### src/rtl/clk_div_monitor.sv
// Measures period and high time of a divided clock sampled on clk, and checks lock against N_EXP.
// Define CLK_DIV_MON_DUAL_EDGE_EN to add negedge sampling (half-cycle units, high time checked).
module clk_div_monitor #(
  parameter int N_EXP    = 3,
  parameter int CW       = 8,
  parameter int LOCK_CNT = 4
) (
  input  logic          clk,
  input  logic          arst,
  input  logic          clk_in_i,
  input  logic          clr_i,
  output logic [CW-1:0] period_o,
  output logic [CW-1:0] high_o,
  output logic          meas_valid_o,
  output logic          locked_o,
  output logic          err_o
);

`ifdef CLK_DIV_MON_DUAL_EDGE_EN
  localparam int NS       = 2;
  localparam int EXP_P    = 2 * N_EXP;
  localparam bit CHK_HIGH = 1'b1;
`else
  localparam int NS       = 1;
  localparam int EXP_P    = N_EXP;
  localparam bit CHK_HIGH = 1'b0;
`endif
  localparam int MW = $clog2(LOCK_CNT + 1);
  localparam logic [CW-1:0] MAX_V   = '1;
  localparam logic [CW-1:0] EXP_P_V = CW'(EXP_P);
  localparam logic [CW-1:0] N_V     = CW'(N_EXP);
  localparam logic [MW-1:0] LOCK_V  = MW'(LOCK_CNT);

  logic          s1_q, s2_q, prev_q;
  logic [NS-1:0] samp;

  logic [CW-1:0] hi_q, hi_d, lo_q, lo_d;
  logic          armed_q, armed_d;
  logic [MW-1:0] mcnt_q, mcnt_d;
  logic [CW-1:0] period_q, period_d, high_q, high_d;
  logic          mv_q, mv_d, locked_q, locked_d, err_q, err_d;
  logic          prev_v, smp_v;
  logic [CW:0]   sum_v;

`ifdef CLK_DIV_MON_DUAL_EDGE_EN
  logic n0_q, ns1_q, ns2_q;

  always_ff @(negedge clk or negedge arst) begin
    if (!arst) n0_q <= 1'b0;
    else       n0_q <= clk_in_i;
  end

  // The negedge sample is handed to the posedge pipeline as if captured at the following posedge.
  always_ff @(posedge clk or negedge arst) begin
    if (!arst) begin
      ns1_q <= 1'b0;
      ns2_q <= 1'b0;
    end else begin
      ns1_q <= n0_q;
      ns2_q <= ns1_q;
    end
  end

  assign samp = {s2_q, ns2_q};
`else
  assign samp = s2_q;
`endif

  always_ff @(posedge clk or negedge arst) begin
    if (!arst) begin
      s1_q   <= 1'b0;
      s2_q   <= 1'b0;
      prev_q <= 1'b0;
    end else begin
      s1_q   <= clk_in_i;
      s2_q   <= s1_q;
      prev_q <= samp[NS-1];
    end
  end

  // Samples are applied in time order; at most one of them can be a rising edge.
  always_comb begin
    hi_d     = hi_q;
    lo_d     = lo_q;
    armed_d  = armed_q;
    mcnt_d   = mcnt_q;
    period_d = period_q;
    high_d   = high_q;
    mv_d     = 1'b0;
    locked_d = locked_q;
    err_d    = err_q;
    prev_v   = prev_q;
    smp_v    = 1'b0;
    sum_v    = '0;
    for (int k = 0; k < NS; k++) begin
      smp_v = samp[k];
      if (smp_v && !prev_v) begin
        if (armed_d) begin
          sum_v    = {1'b0, hi_d} + {1'b0, lo_d};
          period_d = sum_v[CW] ? MAX_V : sum_v[CW-1:0];
          high_d   = hi_d;
          mv_d     = 1'b1;
          if (period_d == EXP_P_V && (!CHK_HIGH || high_d == N_V)) begin
            if (mcnt_d != LOCK_V) mcnt_d = mcnt_d + 1'b1;
            locked_d = (mcnt_d == LOCK_V);
          end else begin
            mcnt_d   = '0;
            locked_d = 1'b0;
            err_d    = 1'b1;
          end
        end
        armed_d = 1'b1;
        hi_d    = CW'(1);
        lo_d    = '0;
      end else if (smp_v) begin
        if (hi_d != MAX_V) hi_d = hi_d + 1'b1;
      end else begin
        if (lo_d != MAX_V) lo_d = lo_d + 1'b1;
      end
      // A saturated counter means the input stalled: drop lock and force a fresh arming edge.
      if (hi_d == MAX_V || lo_d == MAX_V) begin
        mcnt_d   = '0;
        locked_d = 1'b0;
        err_d    = 1'b1;
        armed_d  = 1'b0;
      end
      prev_v = smp_v;
    end
  end

  always_ff @(posedge clk or negedge arst) begin
    if (!arst) begin
      hi_q     <= '0;
      lo_q     <= '0;
      armed_q  <= 1'b0;
      mcnt_q   <= '0;
      period_q <= '0;
      high_q   <= '0;
      mv_q     <= 1'b0;
      locked_q <= 1'b0;
      err_q    <= 1'b0;
    end else if (clr_i) begin
      hi_q     <= '0;
      lo_q     <= '0;
      armed_q  <= 1'b0;
      mcnt_q   <= '0;
      period_q <= '0;
      high_q   <= '0;
      mv_q     <= 1'b0;
      locked_q <= 1'b0;
      err_q    <= 1'b0;
    end else begin
      hi_q     <= hi_d;
      lo_q     <= lo_d;
      armed_q  <= armed_d;
      mcnt_q   <= mcnt_d;
      period_q <= period_d;
      high_q   <= high_d;
      mv_q     <= mv_d;
      locked_q <= locked_d;
      err_q    <= err_d;
    end
  end

  assign period_o     = period_q;
  assign high_o       = high_q;
  assign meas_valid_o = mv_q;
  assign locked_o     = locked_q;
  assign err_o        = err_q;

endmodule

### config.mk
export PLATFORM = asap7
export DESIGN_NAME = clk_div_monitor
export DESIGN_NICKNAME = d
export VERILOG_FILES = /design/src/rtl/clk_div_monitor.sv
export SDC_FILE = /design/constraint.sdc
export NUM_CORES = 1
export LEC_CHECK = 0
export CAP_MARGIN = 40
export CORE_MARGIN = 2.5
export CORE_UTILIZATION = 55
export CORNER = BC
export DETAILED_ROUTE_END_ITERATION = 10
export DONT_BUFFER_PORTS = 1
export MAX_ROUTING_LAYER = M5
export PLACE_DENSITY = 0.73
export SYNTH_ARGS = -nofsm -noshare
export SYNTH_HDL_FRONTEND = slang
export SYNTH_SLANG_ARGS = --single-unit
### constraint.sdc
# times in ps, capacitances in fF
create_clock -name clk -period 310 [get_ports clk]
set_clock_uncertainty 15 [all_clocks]
set_input_delay 46.5 -clock clk [delete_from_list [all_inputs] [get_ports clk]]
set_output_delay 46.5 -clock clk [all_outputs]
set_load 0.5 [all_outputs]
==> flow_metrics.tcl, run 1 <==
set metrics [dict create \
    max_slew.worst_pin.slew_ps 145 \
    critPathBufInv 1 \
    number_of_storage_elements_in_the_synthesis_netlist 42 \
    m2Wirelength_um 296 \
    mappedNetlistArea_um2 40.0 \
    postRouteWirelength_um 760 \
    timing.critical_path.slowest_cell_delay_ps 53 \
    port_buffers 0 \
    seq_power_share 0.436 \
    period_share 0.951 \
    path_clk_slew_ps 30 \
    run_status "finished, final reports clean" \
    clk-insertion-delay-late_ps 42 \
    slew_viol_final 0 \
    design.core.area_um2 68.7 \
    power.share.switching 0.353 \
    hold_path_class "in -> reg" \
    groute.usage.overall 0.0660 \
    clock-root-buffer "BUFx2_ASAP7_75t_R" \
    design.portCount 23 \
    n_antenna_cell 0 \
    critical-path-top-delay-family "simple AND/OR/NAND/NOR gates" \
    final-instance-count-excl-fill 389 \
    power_report.internal_total_mw 0.195 \
    drt-pass1-iter-count 4 \
    drt_first_iter_violations 55 \
    post_route_standard_cell_area_excluding_fillers_um2 43.5 \
    power-per-cell-area_nw_per_um2 6910 \
    p_leak_nw 22.3 \
    synth_top_cell_by_area "DFFASRHQNx1_ASAP7_75t_R" \
    full_die_area_um2 183 \
    slew_headroom 0.545 \
    finalNetCount 334 \
    start_kind "flop" \
    ir_drop_uv 3060 \
    post_synth_main_area_contributors "DFFASRHQNx1_ASAP7_75t_R 40%, OA211x2_ASAP7_75t_R 6.1%, INVx1_ASAP7_75t_R 4.4%" \
    finalSetupViolCount 0 \
    core.rowCount 30 \
    yosysTopAreaCellShare 0.398 \
    critical_path.endpoint_type "flop" \
    area.growth.synth_to_final_pct 8.79 \
    synthesis.area_per_instance_um2 0.141 \
    floorplan.initialDensity 0.582 \
    maxCapViolCount 0 \
    die_w_um 13.5 \
    post-route-drc-count 0 \
    synthFlopType "DFFASRHQNx1_ASAP7_75t_R" \
    placed_cell_area_um2 42.3 \
    number_of_buffers_created_by_cts 5 \
    critPathMaxFanout 7 \
    final_hold_viol_count 0 \
    avgViaCountPerCell 6.90 \
    total_switching_power_mw 0.106 \
    fill_cells 382 \
    h_tree_lvls 2 \
    gpl.final_weighted_congestion 0.593 \
    crit_path_cell_trace "BUFx3 > OR4x2 > OR3x2 > OA211x2 > AND4x2 > AOI211x1 > AND4x1 > AO21x2" \
    grt_overflow 0 \
    cp.required_ps 324 \
    fin_setup_tns_ps 0 \
    yosys_warnings 1 \
    routed-wl-m4_um 78 \
    m3RoutedLength_um 372 \
    clock_tree_from_tritoncts "built" \
    synth.yosys.seq_area_share 0.398 \
    wl_per_cell_um 1.95 \
    setup_bufs_post_cts 0 \
    grt_max_degree 43 \
    maxClockFrequency_ghz 3.39 \
    crit_type "reg -> reg" \
    first_global_vias 2417 \
    wire_length_of_the_first_global_routing_pass_um 1210 \
    detail-route-antenna-nets 0 \
    synthArstFlopShare 1.00 \
    count_of_vias_placed_by_the_detailed_router 2686 \
    synthCells 283 \
    numPlacedInstances 375 \
    arrival_ps 309 \
    final.min_clock_period_ps 295 \
    power_frac_clock 0.401 \
    clock_sink_count 42 \
    die_h_um 13.5 \
    ys_types 41 \
    drive_above_1_share 0.325 \
    number_of_buffers_on_the_longest_clock_path 2 \
    hold_slack_ps 1.85 \
    grt_setup_unrepaired "false" \
    power_frac_comb 0.164 \
    ctsResizeCount 0 \
    slowest_stage "DFFASRHQNx1_ASAP7_75t_R" \
    dpl.hpwl_um 569 \
]
## routing by layer
metal,up-vias,share of wire,global-route usage
M7,-,0,-
M6,0,0,-
M5,0,0.016,0.0107
M4,18,0.10,0.0155
M3,164,0.49,0.101
M2,1511,0.39,0.118
M1,993,-,-
## synth_stat cells, types with 4 or more instances
library cell / count
OR3x1_ASAP7_75t_R: 14
AOI21x1_ASAP7_75t_R: 4
BUFx2_ASAP7_75t_R: 13
OAI21x1_ASAP7_75t_R: 5
OR2x2_ASAP7_75t_R: 6
OA21x2_ASAP7_75t_R: 10
XNOR2x2_ASAP7_75t_R: 6
AO21x1_ASAP7_75t_R: 9
AND3x1_ASAP7_75t_R: 14
DFFASRHQNx1_ASAP7_75t_R: 42
MAJx2_ASAP7_75t_R: 5
NOR2x1_ASAP7_75t_R: 8
BUFx6f_ASAP7_75t_R: 8
AND2x2_ASAP7_75t_R: 16
INVx1_ASAP7_75t_R: 40
OA211x2_ASAP7_75t_R: 21
NAND2x1_ASAP7_75t_R: 19
AOI211x1_ASAP7_75t_R: 6
## area by class of cell
cell class              instances  area (µm²)  area share
clock inverters                 2       0.175     0.00402
repair buffers                 19        1.57      0.0362
inverters                      40        1.75      0.0402
well taps                      60        1.75      0.0402
tie cells                      42        1.84      0.0422
flip-flops and latches         42        15.9       0.366
multi-input cells             178        19.9       0.457
clock buffers                   6       0.598      0.0137
## repair_timing
item                                    in CTS  in global routing
endpoints found under the setup margin       0                  0
endpoints found under the hold margin       50                  0
hold buffers                                 6                  0
## worst paths after layout
| kind | start | end | slack, ps | cells past startpoint |
|---|---|---|---|---|
| min reg2reg | s1_q | prev_v | 17 | 1 |
| max in group asynchronous | arst | lo_q[2] | 235 | 1 |
| max | hi_q[1] | mcnt_q[0] | 15 | 8 |
| min | clr_i | err_o | 2 | 2 |
| min in group asynchronous | arst | high_o[6] | 5 | 1 |
| max reg2reg | hi_q[1] | mcnt_q[0] | 15 | 8 |
## power groups by stage
stage / Sequential (mW) / Combinational (mW) / Clock (mW)
after floorplan: 0.134 / 0.0422 / 0
after global placement: 0.135 / 0.0427 / 0
after detailed placement: 0.135 / 0.0429 / 0
after CTS: 0.131 / 0.0495 / 0.122
after global routing: 0.131 / 0.0522 / 0.127
final: 0.131 / 0.0493 / 0.120
## layout by cell type, fill, tap and decap left out, types with 6 or more instances in the layout
cell / instances
DFFASRHQNx1_ASAP7_75t_R: 42
TIEHIx1_ASAP7_75t_R: 42
INVx1_ASAP7_75t_R: 40
OA211x2_ASAP7_75t_R: 21
NAND2x1_ASAP7_75t_R: 19
AND2x2_ASAP7_75t_R: 16
OR3x1_ASAP7_75t_R: 14
AND3x1_ASAP7_75t_R: 14
BUFx3_ASAP7_75t_R: 13
BUFx2_ASAP7_75t_R: 11
OA21x2_ASAP7_75t_R: 10
AO21x1_ASAP7_75t_R: 9
NOR2x1_ASAP7_75t_R: 8
OR2x2_ASAP7_75t_R: 6
XNOR2x2_ASAP7_75t_R: 6
AOI211x1_ASAP7_75t_R: 6
## registers in the layout, summed over array words and instances, names as in the netlist
name          cells
mcnt_q            3
hi_q              8
armed_q           1
s1_q              1
lo_q              8
prev_q            1
meas_valid_o      1
period_o          8
err_o             1
high_o            8
prev_v            1
locked_o          1
## through the flow
step	setup WS [ps]	utilization	total power, mW
CTS	18.3	0.634	0.302
finish	15.2	0.634	0.301
global placement	27.2	0.616	0.178
global route	9.68	0.634	0.311
floorplan	13.6	-	0.177
detailed placement	23.9	0.616	0.178
## logic make-up after synthesis
family                   share of synthesized area
other                                      0.00109
adder cells (fa/ha/maj)                     0.0266
buffers and inverters                        0.103
XOR/XNOR                                    0.0492
AND/OR/NAND/NOR                              0.219
AO/OA/AOI/OAI                                0.202
flip-flops                                   0.398
Power figures use the tool's default switching activity.
==> inputs of run 2 (changes only) <==
RECOVER_POWER = 50   (was unset)
clock period = 360 ps   (was 310 ps; I/O delays follow)
==> run 2 against run 1 <==
  * Clock power fell by 23%
  * Combinational power decreased by 21%
  * Sequential power down 13%
  * Flip-flop and latch count unchanged
  * Core utilization decreased by 1.7 points
  * Critical path depth up 1
  * Register-to-register slack improved by 38 ps
  * Total power is 18% lower
  * Non-clock buffer count shrank 12
  * Highest routed layer unchanged
  * Hold slack gained 1.5 ps
  * Critical endpoint unchanged
  * Routed wire length is 5.3% lower
==> flow_metrics.tcl, run 2 (same netlist as run 1, synthesis figures left out) <==
set metrics [dict create \
    run_status "finished, final reports clean" \
    critPathBufInv 1 \
    full_die_area_um2 183 \
    maxClockFrequency_ghz 3.26 \
    clock_sink_count 42 \
    first_global_vias 2256 \
    ir_drop_uv 1670 \
    grt_setup_unrepaired "false" \
    design.portCount 23 \
    groute.usage.overall 0.0616 \
    finalNetCount 322 \
    grt_overflow 0 \
    post_route_standard_cell_area_excluding_fillers_um2 42.4 \
    critical_path.endpoint_type "flop" \
    drt-pass1-iter-count 3 \
    die_w_um 13.5 \
    gpl.final_weighted_congestion 0.595 \
    crit_type "reg -> reg" \
    final.min_clock_period_ps 307 \
    drt_first_iter_violations 74 \
    number_of_buffers_created_by_cts 5 \
    p_leak_nw 20.8 \
    placed_cell_area_um2 41.4 \
    port_buffers 0 \
    n_antenna_cell 0 \
    maxCapViolCount 0 \
    wl_per_cell_um 1.91 \
    die_h_um 13.5 \
    layout_common_cells "42 x DFFASRHQNx1_ASAP7_75t_R, 42 x TIEHIx1_ASAP7_75t_R, 40 x INVx1_ASAP7_75t_R" \
    number_of_buffers_on_the_longest_clock_path 2 \
    slew_viol_final 0 \
    wire_length_of_the_first_global_routing_pass_um 1140 \
    post-route-drc-count 0 \
    clk-insertion-delay-late_ps 43 \
    start_kind "flop" \
    dpl.hpwl_um 526 \
    avgViaCountPerCell 6.81 \
    grt_max_degree 43 \
    hold_slack_ps 3.37 \
    fill_cells 361 \
    final_hold_viol_count 0 \
    h_tree_lvls 2 \
    count_of_vias_placed_by_the_detailed_router 2567 \
    p_total_mw 0.245 \
    floorplan.initialDensity 0.582 \
    drive_above_1_share 0.300 \
    crit_path_cell_trace "FAx1 > INVx1 > FAx1 > MAJx2 > MAJx2 > XNOR2x1 > AND5x1 > AND4x1 > AO21x2" \
    slew_headroom 0.567 \
    critPathMaxFanout 8 \
    detail-route-antenna-nets 0 \
    cp.required_ps 375 \
    finalSetupViolCount 0 \
    critical-path-top-delay-family "adder cells" \
    slowest_stage "DFFASRHQNx1_ASAP7_75t_R" \
    max_slew.worst_pin.slew_ps 138 \
    postRouteWirelength_um 720 \
    path_clk_slew_ps 34 \
    clock_tree_from_tritoncts "built" \
    period_share 0.853 \
    core.rowCount 30 \
    arrival_ps 322 \
    hold_path_class "in -> reg" \
    design.core.area_um2 68.7 \
    area.growth.synth_to_final_pct 5.94 \
    clock-root-buffer "BUFx2_ASAP7_75t_R" \
    timing.critical_path.slowest_cell_delay_ps 73 \
    power-per-cell-area_nw_per_um2 5790 \
    fin_setup_tns_ps 0 \
    setup_bufs_post_cts 0 \
]
-- run 2: routing by layer --
metal	global-route usage	wire length, µm	up-vias
M3	0.0922	343	120
M7	-	0	-
M2	0.113	297	1464
M1	-	-	966
M4	0.0140	63	17
M6	-	0	0
M5	0.00980	16	0
-- run 2: cell type report --
type                       instances  area, µm²  share of cell area
sequential                        42       15.9               0.376
timing repair buffer               7      0.554              0.0131
clock inverter                     3      0.292             0.00688
tap                               60       1.75              0.0413
tie                               42       1.84              0.0434
clock buffer                       5      0.365             0.00860
inverter                          40       1.75              0.0413
multi-input combinational        178       19.9               0.470
-- run 2: path summary, 6_finish.rpt --
| kind | slack (ps) | cells past startpoint | endpoint | from |
|---|---|---|---|---|
| max | 53 | 9 | mcnt_q[0] | hi_q[1] |
| min | 3 | 2 | s1_q | clk_in_i |
| max reg2reg | 53 | 9 | mcnt_q[0] | hi_q[1] |
| min reg2reg | 17 | 1 | prev_v | s1_q |
| max in group asynchronous | 279 | 1 | lo_q[3] | arst |
| min in group asynchronous | 16 | 1 | high_o[0] | arst |
-- run 2: power breakdown --
| group | internal (mW) | leakage, nW | switching, mW |
|---|---|---|---|
| Combinational | 0.0150 | 16.0 | 0.0241 |
| Sequential | 0.109 | 4.31 | 0.00483 |
| Clock | 0.0261 | 0.446 | 0.0660 |
-- run 2: what timing repair did --
action | in CTS | in global routing
hold buffers | 4 | 0
gates resized for setup | 0 | 0
hold endpoints to repair | 50 | 0
-- run 2: worst register-to-register path, stage delays in order (launching register included) --
cell and delay, ps:
DFFASRHQNx1_ASAP7_75t_R 73, FAx1_ASAP7_75t_R 26, INVx1_ASAP7_75t_R 16, FAx1_ASAP7_75t_R 24, MAJx2_ASAP7_75t_R 27, MAJx2_ASAP7_75t_R 19
XNOR2x1_ASAP7_75t_R 17, AND5x1_ASAP7_75t_R 35, AND4x1_ASAP7_75t_R 26, AO21x2_ASAP7_75t_R 17
-- run 2: through the flow --
step                      std cells  setup WS [ps]  utilization
after CTS                       377           53.5        0.617
after global placement          365           63.8        0.603
final                           377           52.8        0.617
after detailed placement        365           60.3        0.603
after floorplan                 324           63.6            -
after global routing            377           43.7        0.617
